**src/rtl/interleaver_scatter_pkg.sv**
```systemverilog
// interleaver_scatter shared types and width helpers.
// Build option: INTERLEAVER_SCATTER_SAT_EN selects saturating accumulation.
package interleaver_scatter_pkg;

  typedef enum logic {ACCUM, DRAIN} state_t;

  localparam int FO_D = 2;
  localparam int P_D  = 32;
  localparam int Z_D  = 8;
  localparam int W_D  = 16;

  localparam int ROW_W   = $clog2(P_D / Z_D);
  localparam int CYC_W   = $clog2(FO_D * P_D / Z_D);
  localparam int SWEEP_W = $clog2(FO_D);

  typedef logic signed [W_D-1:0] lane_t;

  function automatic int row_w(int p, int z);
    return $clog2(p / z);
  endfunction

  function automatic int cyc_w(int fo, int p, int z);
    return $clog2(fo * p / z);
  endfunction

endpackage

```
**src/rtl/interleaver_scatter_if.sv**
```systemverilog
// interleaver_scatter beat-in / drain-out bundle.
// Build option: INTERLEAVER_SCATTER_SAT_EN (no effect on this file).
interface interleaver_scatter_if
  import interleaver_scatter_pkg::*;
#(
  parameter int W  = 16,
  parameter int Z  = 8,
  parameter int RW = ROW_W,
  parameter int CW = CYC_W
);
  logic           in_valid;
  logic           in_ready;
  logic [W*Z-1:0] in_data;
  logic [CW-1:0]  cycle_index;
  logic           out_valid;
  logic           out_ready;
  logic [RW-1:0]  out_row;
  logic [W*Z-1:0] out_data;
  logic           out_last;

  modport master (
    output in_valid, in_data, out_ready,
    input  in_ready, cycle_index,
    input  out_valid, out_row, out_data, out_last
  );

  modport slave (
    input  in_valid, in_data, out_ready,
    output in_ready, cycle_index,
    output out_valid, out_row, out_data, out_last
  );
endinterface

```
**src/rtl/interleaver_scatter_row_calc.sv**
```systemverilog
// Per-lane bank row for a beat: start row of the sweep plus
// offset within the sweep, mod p/z. Build option: none.
module interleaver_row_calc
  import interleaver_scatter_pkg::*;
#(
  parameter int FO   = 2,
  parameter int P    = 32,
  parameter int Z    = 8,
  parameter int LANE = 0,
  parameter int RW   = row_w(P, Z),
  parameter int CW   = cyc_w(FO, P, Z),
  parameter logic [FO*Z*RW-1:0] SWEEPSTART = '0
) (
  input  logic [CW-1:0] i_cycle,
  output logic [RW-1:0] o_row
);
  logic [CW-1:0]      w_sweep;
  logic [RW-1:0]      w_k;
  logic [FO*Z*RW-1:0] w_sh;

  assign w_sweep = i_cycle >> RW;
  assign w_k     = i_cycle[RW-1:0];
  assign w_sh    = SWEEPSTART >> ((int'(w_sweep) * Z + LANE) * RW);
  assign o_row   = w_sh[RW-1:0] + w_k;
endmodule

```
**src/rtl/interleaver_scatter.sv**
```systemverilog
// Scatter/accumulate backprop lanes into interleaved neurons, then drain.
// Build option: INTERLEAVER_SCATTER_SAT_EN = saturating sweep>0 adds.
module interleaver_scatter
  import interleaver_scatter_pkg::*;
#(
  parameter int FO = 2,
  parameter int P  = 32,
  parameter int Z  = 8,
  parameter int W  = 16,
  parameter logic [FO*Z*row_w(P,Z)-1:0] SWEEPSTART = 32'h8772D82D
) (
  input logic clk,
  input logic reset,
  interleaver_scatter_if.slave bus
);
  localparam int RW   = row_w(P, Z);
  localparam int CW   = cyc_w(FO, P, Z);
  localparam int ROWS = P / Z;
  localparam int NCYC = FO * ROWS;

  state_t         r_state, w_state_n;
  logic [CW-1:0]  r_cycle, w_cycle_n;
  logic [RW-1:0]  r_row, w_row_n, w_rd_row;
  logic           r_valid, w_valid_n;
  logic           r_last, w_last_n;
  logic [W*Z-1:0] r_data, w_rd_data;
  logic           w_load, w_acc, w_first;

  logic signed [W-1:0] r_bank [Z][ROWS];
  logic [RW-1:0]       w_row [Z];
  logic signed [W-1:0] w_new [Z];

  assign w_acc   = bus.in_valid & bus.in_ready;
  assign w_first = (r_cycle >> RW) == '0;

  for (genvar l = 0; l < Z; l++) begin : g_lane
    logic signed [W-1:0] w_lane, w_old, w_add;

    interleaver_row_calc #(
      .FO(FO), .P(P), .Z(Z), .LANE(l),
      .SWEEPSTART(SWEEPSTART)
    ) u_rc (
      .i_cycle(r_cycle),
      .o_row  (w_row[l])
    );

    assign w_lane = bus.in_data[W*l +: W];
    assign w_old  = r_bank[l][w_row[l]];
`ifdef INTERLEAVER_SCATTER_SAT_EN
    logic signed [W:0] w_sum;
    assign w_sum = {w_old[W-1], w_old} + {w_lane[W-1], w_lane};
    assign w_add = (w_sum[W] != w_sum[W-1])
                 ? (w_sum[W] ? {1'b1, {(W-1){1'b0}}}
                             : {1'b0, {(W-1){1'b1}}})
                 : w_sum[W-1:0];
`else
    assign w_add = w_old + w_lane;
`endif
    assign w_new[l] = w_first ? w_lane : w_add;
    assign w_rd_data[W*l +: W] = r_bank[l][w_rd_row];
  end

  // Bank write: overwrite on sweep 0, accumulate afterwards.
  always_ff @(posedge clk) begin
    if (w_acc) begin
      for (int l = 0; l < Z; l++) begin
        r_bank[l][w_row[l]] <= w_new[l];
      end
    end
  end

  // Next-state: beat counting in ACCUM, row prefetch/advance in DRAIN.
  always_comb begin
    w_state_n = r_state;
    w_cycle_n = r_cycle;
    w_row_n   = r_row;
    w_valid_n = r_valid;
    w_last_n  = r_last;
    w_load    = 1'b0;
    w_rd_row  = r_row;
    unique case (r_state)
      ACCUM: begin
        if (w_acc) begin
          if (r_cycle == CW'(NCYC - 1)) begin
            w_cycle_n = '0;
            w_state_n = DRAIN;
          end else begin
            w_cycle_n = r_cycle + 1'b1;
          end
        end
      end
      DRAIN: begin
        if (!r_valid) begin
          w_load    = 1'b1;
          w_valid_n = 1'b1;
          w_last_n  = (r_row == RW'(ROWS - 1));
        end else if (bus.out_ready) begin
          if (r_last) begin
            w_valid_n = 1'b0;
            w_last_n  = 1'b0;
            w_row_n   = '0;
            w_state_n = ACCUM;
          end else begin
            w_rd_row = r_row + 1'b1;
            w_row_n  = w_rd_row;
            w_load   = 1'b1;
            w_last_n = (w_rd_row == RW'(ROWS - 1));
          end
        end
      end
      default: ;
    endcase
  end

  // Control and drain output registers.
  always_ff @(posedge clk or posedge reset) begin
    if (reset) begin
      r_state <= ACCUM;
      r_cycle <= '0;
      r_row   <= '0;
      r_valid <= 1'b0;
      r_last  <= 1'b0;
      r_data  <= '0;
    end else begin
      r_state <= w_state_n;
      r_cycle <= w_cycle_n;
      r_row   <= w_row_n;
      r_valid <= w_valid_n;
      r_last  <= w_last_n;
      if (w_load) r_data <= w_rd_data;
    end
  end

  assign bus.in_ready    = (r_state == ACCUM);
  assign bus.cycle_index = r_cycle;
  assign bus.out_valid   = r_valid;
  assign bus.out_row     = r_row;
  assign bus.out_data    = r_data;
  assign bus.out_last    = r_last;
endmodule

```
**src/flat_wrapper.sv**
```systemverilog
// flat-port wrapper written by rule: the top's interface ports become plain ports
module interleaver_scatter_flat import interleaver_scatter_pkg::*;
#(
  parameter int FO = 2,
  parameter int P  = 32,
  parameter int Z  = 8,
  parameter int W  = 16,
  parameter logic [FO*Z*row_w(P,Z)-1:0] SWEEPSTART = 32'h8772D82D
)
  (clk, reset, bus_in_valid, bus_in_data, bus_out_ready, bus_in_ready, bus_cycle_index, bus_out_valid, bus_out_row, bus_out_data, bus_out_last);
  interleaver_scatter_if #(.W(W), .Z(Z), .RW(2), .CW(3)) bus_i ();
  input logic clk;
  input logic reset;
  input wire logic [$bits(bus_i.in_valid)-1:0] bus_in_valid;
  input wire logic [$bits(bus_i.in_data)-1:0] bus_in_data;
  input wire logic [$bits(bus_i.out_ready)-1:0] bus_out_ready;
  output wire logic [$bits(bus_i.in_ready)-1:0] bus_in_ready;
  output wire logic [$bits(bus_i.cycle_index)-1:0] bus_cycle_index;
  output wire logic [$bits(bus_i.out_valid)-1:0] bus_out_valid;
  output wire logic [$bits(bus_i.out_row)-1:0] bus_out_row;
  output wire logic [$bits(bus_i.out_data)-1:0] bus_out_data;
  output wire logic [$bits(bus_i.out_last)-1:0] bus_out_last;
  assign bus_i.in_valid = bus_in_valid;
  assign bus_i.in_data = bus_in_data;
  assign bus_i.out_ready = bus_out_ready;
  assign bus_in_ready = bus_i.in_ready;
  assign bus_cycle_index = bus_i.cycle_index;
  assign bus_out_valid = bus_i.out_valid;
  assign bus_out_row = bus_i.out_row;
  assign bus_out_data = bus_i.out_data;
  assign bus_out_last = bus_i.out_last;
  interleaver_scatter #(.FO(FO), .P(P), .Z(Z), .W(W), .SWEEPSTART(SWEEPSTART)) u_core (.clk(clk), .reset(reset), .bus(bus_i));
endmodule
```
**config.mk**
```make
export PLATFORM = asap7
export DESIGN_NAME = interleaver_scatter_flat
export DESIGN_NICKNAME = d
export VERILOG_FILES = /design/src/rtl/interleaver_scatter_pkg.sv /design/src/rtl/interleaver_scatter_if.sv /design/src/rtl/interleaver_scatter_row_calc.sv /design/src/rtl/interleaver_scatter.sv /design/src/flat_wrapper.sv
export SDC_FILE = /design/constraint.sdc
export NUM_CORES = 2
export LEC_CHECK = 0
export ABC_AREA = 0
export ABC_CLOCK_PERIOD_IN_PS = 673
export BUFFER_PORTS_ARGS = -buffer_cell BUFx2_ASAP7_75t_R
export CAP_MARGIN = 20
export CORE_AREA = 1.5 1.5 39.4 39.6
export CORNER = TC
export CTS_CLUSTER_DIAMETER = 8
export CTS_CLUSTER_SIZE = 14
export DETAILED_ROUTE_END_ITERATION = 8
export DIE_AREA = 0 0 40.9 41.1
export GPL_ROUTABILITY_DRIVEN = 0
export GPL_TIMING_DRIVEN = 0
export PLACE_DENSITY = 0.69
export SLEW_MARGIN = 20
export SYNTH_ARGS = -nofsm -noshare
export SYNTH_HDL_FRONTEND = slang
export SYNTH_SLANG_ARGS = --single-unit
```
**constraint.sdc**
```tcl
# times in ps, capacitances in fF
create_clock -name clk -period 673 [get_ports clk]
set_input_delay 67.3 -clock clk [delete_from_list [all_inputs] [get_ports clk]]
set_output_delay 67.3 -clock clk [all_outputs]
set_load 10 [all_outputs]
```
After elaboration in Yosys (flattened, before gate mapping) --
Memory sizes are Yosys's and may differ from the RTL's. Cells that the tools add are included.
Storage, ports and cells: bits in latches 0, logic and storage cells 183, bits in read-only memories 0, memories 1, register bits after elaboration 136, input bits 132, RAM bits 512
Memory list:
- u_core.r_bank | words 8, bits a word 64, read ports 8, clocked after Yosys merged registers in 0, write ports 8, line interleaver_scatter.sv:29 | logic signed [W-1:0] r_bank [Z][ROWS];
Cells by class: $add $sub $neg 25, multiplexer cells 99, bitwise logic cells 11, reduce and logical (&&, ||, !) cells 12, $mul 0, eq/ne operators 4, $lt $le $gt $ge 17, shift operators 8, div/mod/pow operators 0
Operators with widths (count):
- 2-to-1 mux 16 bit | 48
- binary-select mux 16 bit (select 2 bit) | 16
- 2-to-1 mux 64 bit | 8
- demux 16 bit (select 2 bit) | 8
- right shift 32 x 6 -> 2 bit (first input constant) | 7
- adder 16 bit | 8
- right shift 32 x 5 -> 2 bit (first input constant) | 1
- >= comparator 3 bit (second input constant) | 9
- NOT 2 -> 3 bit | 9
- less-than comparator 3 x 1 -> 1 bit (second input constant) | 8
- adder 4 x 3 -> 5 bit (second input constant) | 4
- adder 2 bit | 8
- 2-to-1 mux 1 bit | 12
- adder 4 x 2 -> 5 bit (second input constant) | 2
- 2-to-1 mux 2 bit | 5
- logical AND 1 bit | 8
- adder 4 x 1 -> 5 bit (second input constant) | 1
- == test 2 bit (second input constant) | 2
- AND reduction 2 bit | 2
- adder 3 x 1 -> 3 bit (second input constant) | 1
- == test 3 bit (second input constant) | 1
- zero test 3 bit | 1
- 2-to-1 mux 3 bit | 1
- AND reduction 3 bit | 1
- 5 further kinds | 5

Logic depth before layout (Yosys ltp) --
word-level depth 9, gate-level depth with buffers 19

Cells and area by module --
From an unflattened synthesis, not the netlist that was laid out.
Unflattened totals: cells, all modules 5530, area, all modules 674.996 um^2
By module, submodules not included:
- interleaver_scatter | cells an instance 5502, seq. area each 200.854 um^2, times used 1, area each 670.972 um^2
- interleaver_row_calc (u_core.g_lane[4].u_rc ...) | cells an instance 4, seq. area each 0.000 um^2, times used 4, area each 0.539 um^2
- interleaver_row_calc (u_core.g_lane[0].u_rc ...) | cells an instance 3, seq. area each 0.000 um^2, times used 3, area each 0.481 um^2
- interleaver_row_calc (u_core.g_lane[1].u_rc) | cells an instance 3, seq. area each 0.000 um^2, times used 1, area each 0.423 um^2

Worst setup path after synthesis --
OpenSTA, ideal clock, no wires.
kind register to register, start reg u_core.r_cycle[0], in the netlist u_core.bus.cycle_index[0], end mem u_core.r_bank[0][62] in the netlist's numbering, stages on the path, launching flop included 19, clock period less this slack 610.8 ps, library setup time 6.8 ps, path slack 62.2 ps, arrival time 604.0 ps, cell sequence DFFASRHQNx1 > BUFx6f > AND2x2 > XNOR2x2 > BUFx2 > BUFx2 > OR4x1 > AND2x2 > INVx1 > FAx1 > INVx1 > AO31x2 > AO21x1 > AOI221x1 > OR4x1 > AO21x1 > OR3x1 > OR2x2 > OA211x2
RTL lines:
- from (decl) | line interleaver_scatter.sv:22 | logic [CW-1:0] r_cycle, w_cycle_n;
- from (signal assigned) | line interleaver_scatter.sv:126 | r_cycle <= w_cycle_n;
- to (decl) | line interleaver_scatter.sv:29

==> flow_summary_export.csv <==
group,metric,value,unit
synth,synth.avg_cell_area,0.1209,um2
critical_path,r2r_slack,-7,ps
cts,clockBufferDepth,3,
critical_path,r2r_cells,12,
grt,grt_usage,18.45,%
timing,postLayoutSetupSlackWorst,-7.182,ps
cells_and_area,final_nets,6504,
critical_path,worstPathArrival,771,ps
hold_path,holdPathStages,3,
hold_path,hp-start,"bus_in_data[53]",
drt,drtIter0Drc,1623,
critical_path,worstPathRequired,764,ps
timing,min_period,680.2,ps
drt,routed_via_density,9.333,
synth,synthArstFlopShare,20.99,%
timing,slew_headroom,57.10,%
floorplanning,die-area,1681,um2
drt,dr_total_vias,63190,
place,placed_area,746.5,um2
flow_run,cap_violations,0,
drt,ant_nets,0,
grt,grt_pass1_vias,52720,
cts,path_clk_slew,14,ps
critical_path,startpoint_type,"flip-flop",
synth,synth_cell_types,49,
drt,wl_per_cell,4.011,um
cells_and_area,fin_area,778.4,um2
cts,cts_tree,"done",
critical_path,path_max_fanout,10,
cts,cts_made_buffers,68,
synth,synth_ff_type,"DFFHQNx1",
timing,finalSetupTns,-44.85,ps
critical_path,path_class,"reg2reg",
critical_path,slowest_delay,59,ps
drt,drcViolationCount,0,
drt,route.m4.wl,4721,um
timing,period_share,101.1,%
critical_path,regToRegEndpoint,"u_core.r_bank[0][167]",
cts,numClockSinks,648,
floorplanning,initial_core_util,49.67,%
cells_and_area,final_cell_mix,"838 x NAND2x1, 671 x BUFx2, 551 x INVx1",
floorplanning,fp.dieH,41.10,um
timing,slew_viol_final,0,
timing,fin_worst_skew,12.03,ps
timing,worst_pin_slew,137.3,ps
synth,ys_seq_area_share,28.26,%
cells_and_area,antenna_cells,0,
place,portBuffers,251,
cells_and_area,drive_gt1_share,41.10,%
outcome,violations,"negative setup slack",
grt,grt_pass1_wl,36380,um
cells_and_area,areaGrowthSynthToFinish,9.527,%
outcome,status,"complete, but fails checks",
cts,cts_htree_levels,3,
cells_and_area,final_util,54.40,%
critical_path,end_kind,"flip-flop",
hold_path,hold_class,"in2reg",
timing,fmax,1470,MHz
hold_path,min_to,"u_core.r_bank[0][197]",
grt,grt_max_degree,40,
critical_path,cp_slowest_cell,"BUFx2",
critical_path,path_cells,"BUFx3, XOR2x2, BUFx3, BUFx2, BUFx3, BUFx2, BUFx3, AND4x1, BUFx2, BUFx2, BUFx2, OA21x2",
drt,first_pass_iters,6,
synth,ys_seq_elements,648,
cts,root_buffer,"BUFx8",
floorplanning,pin_count,268,
drt,routed-wl-m3,12070,um
synth,syn_area,710.7,um2
critical_path,cpMostUsedCell,"BUFx2",
floorplanning,core-area,1431,um2
floorplanning,die_width,40.90,um
drt,wirelength,27150,um
timing,hold_ws,10.90,ps
cells_and_area,final_common_cell,"NAND2x1",
synth,yosysWarningCount,1,
drt,wl_m2,8460,um
synth,syn_inst,5879,
timing,hold_violations,0,
critical_path,reg2reg_from,"u_core.bus.cycle_index[2]",
grt,grt.overflow.total,0,
floorplanning,num_rows,140,
cts,clk_latency,110,ps
timing,rsz0062_at_grt,"true",
timing,setup_viol,13,
place,hpwl,19420,um
[synthesized netlist by cell type (30+ instances only)]
library cell | number | area share, %
BUFx2 | 382 | 3.9
OA31x2 | 46 | 1.4
MAJx2 | 79 | 1.5
NAND2x1 | 838 | 10
AND2x2 | 413 | 5.1
AOI211x1 | 38 | 0.94
NAND3x1 | 30 | 0.68
OA21x2 | 534 | 7.7
OR4x1 | 80 | 1.1
NOR2x1 | 72 | 0.89
DFFHQNx1 | 512 | 21
OR3x1 | 354 | 4.4
XOR2x2 | 65 | 1.5
OR2x2 | 71 | 0.87
AOI21x1 | 195 | 3.2
AO221x1 | 68 | 1.4
BUFx3 | 32 | 0.39
AND3x1 | 152 | 1.9
NOR3x1 | 31 | 0.70
OAI21x1 | 71 | 1.2
DFFASRHQNx1 | 136 | 7.3
AO21x1 | 273 | 3.4
OR5x1 | 30 | 0.49
AND4x1 | 113 | 1.6
OA211x2 | 395 | 6.5
XNOR2x2 | 134 | 3.0
INVx1 | 553 | 3.4
[worst max-delay path by stage]
| stage | start | end | slack (ps) |
|---|---|---|---|
| after global routing | u_core.bus.cycle_index[0] | u_core.r_bank[0][62] | -2 |
| after detailed placement | u_core.bus.cycle_index[0] | u_core.r_bank[0][62] | -51 |
| after global placement | u_core.bus.cycle_index[0] | u_core.r_bank[0][62] | -47 |
| after floorplan | u_core.bus.cycle_index[0] | u_core.r_bank[0][62] | 62 |
| after CTS | u_core.bus.cycle_index[0] | u_core.r_bank[0][62] | 1 |
| final | u_core.bus.cycle_index[2] | u_core.r_bank[0][167] | -7 |
[timing repair]
action                     CTS  global route
pin swaps                    2             2
hold buffers                30             0
setup buffers                3             1
hold endpoints to repair   103             0
resized for setup           10            10
setup endpoints to repair   84            38
cloned                       0             0
[critical path: cells and delay by family (launching register included)]
| family | cells | cell delay [ps] |
|---|---|---|
| compound gates | 1 | 35 |
| xor+xnor | 1 | 57 |
| buf+inv | 9 | 445 |
| flops | 1 | 56 |
| simple gates | 1 | 35 |
[through the flow]
step | instances | setup slack (ps)
finish | 6770 | -7.182
global route | 6770 | -2.128
CTS | 6772 | 1.051
detailed placement | 6619 | -50.82
global placement | 6616 | -47.37
floorplan | 6014 | 62.22
[registers in the layout, summed over array words and instances (netlist names)]
name,flops
u_core.bus.out_valid,1
u_core.bus.out_last,1
u_core.bus.out_data,128
u_core.bus.cycle_index,3
u_core.r_bank,512
u_core.r_state,1
u_core.bus.out_row,2
[area by class of cell]
| cell class | instances | area, um2 |
|---|---|---|
| Tie cell | 136 | 5.949 |
| Timing Repair Buffer | 288 | 22.15 |
| Buffer | 416 | 31.78 |
| Tap cell | 351 | 10.24 |
| Clock inverter | 25 | 5.045 |
| Clock buffer | 98 | 24.23 |
| Sequential cell | 648 | 200.9 |
| Multi-Input combinational cell | 4254 | 453.9 |
| Fill cell | 7693 | 652.4 |
| Inverter | 554 | 24.32 |
[cells by family after synthesis]
logic type	count (synthesis)	synth area share (%)
fa+ha+maj	85	1.631
other cells	1	0.006154
flops	648	28.26
xor+xnor	200	4.515
buf+inv	976	7.877
compound gates	1758	29.16
simple gates	2211	28.55
[metal layers]
layer | vias to the layer above | share of wire (%) | track usage, %
M1 | 21310 | - | -
M2 | 34220 | 31 | 39.11
M3 | 6604 | 44 | 34.54
M4 | 958 | 17 | 9.425
M5 | 71 | 6.3 | 7.486
M6 | 20 | 0.39 | 0.3948
M7 | - | 0.29 | 0.4444
Power is left out: the tool's default activity adds up to more than one toggle a clock period on the data nets, which glitch-free logic cannot reach.
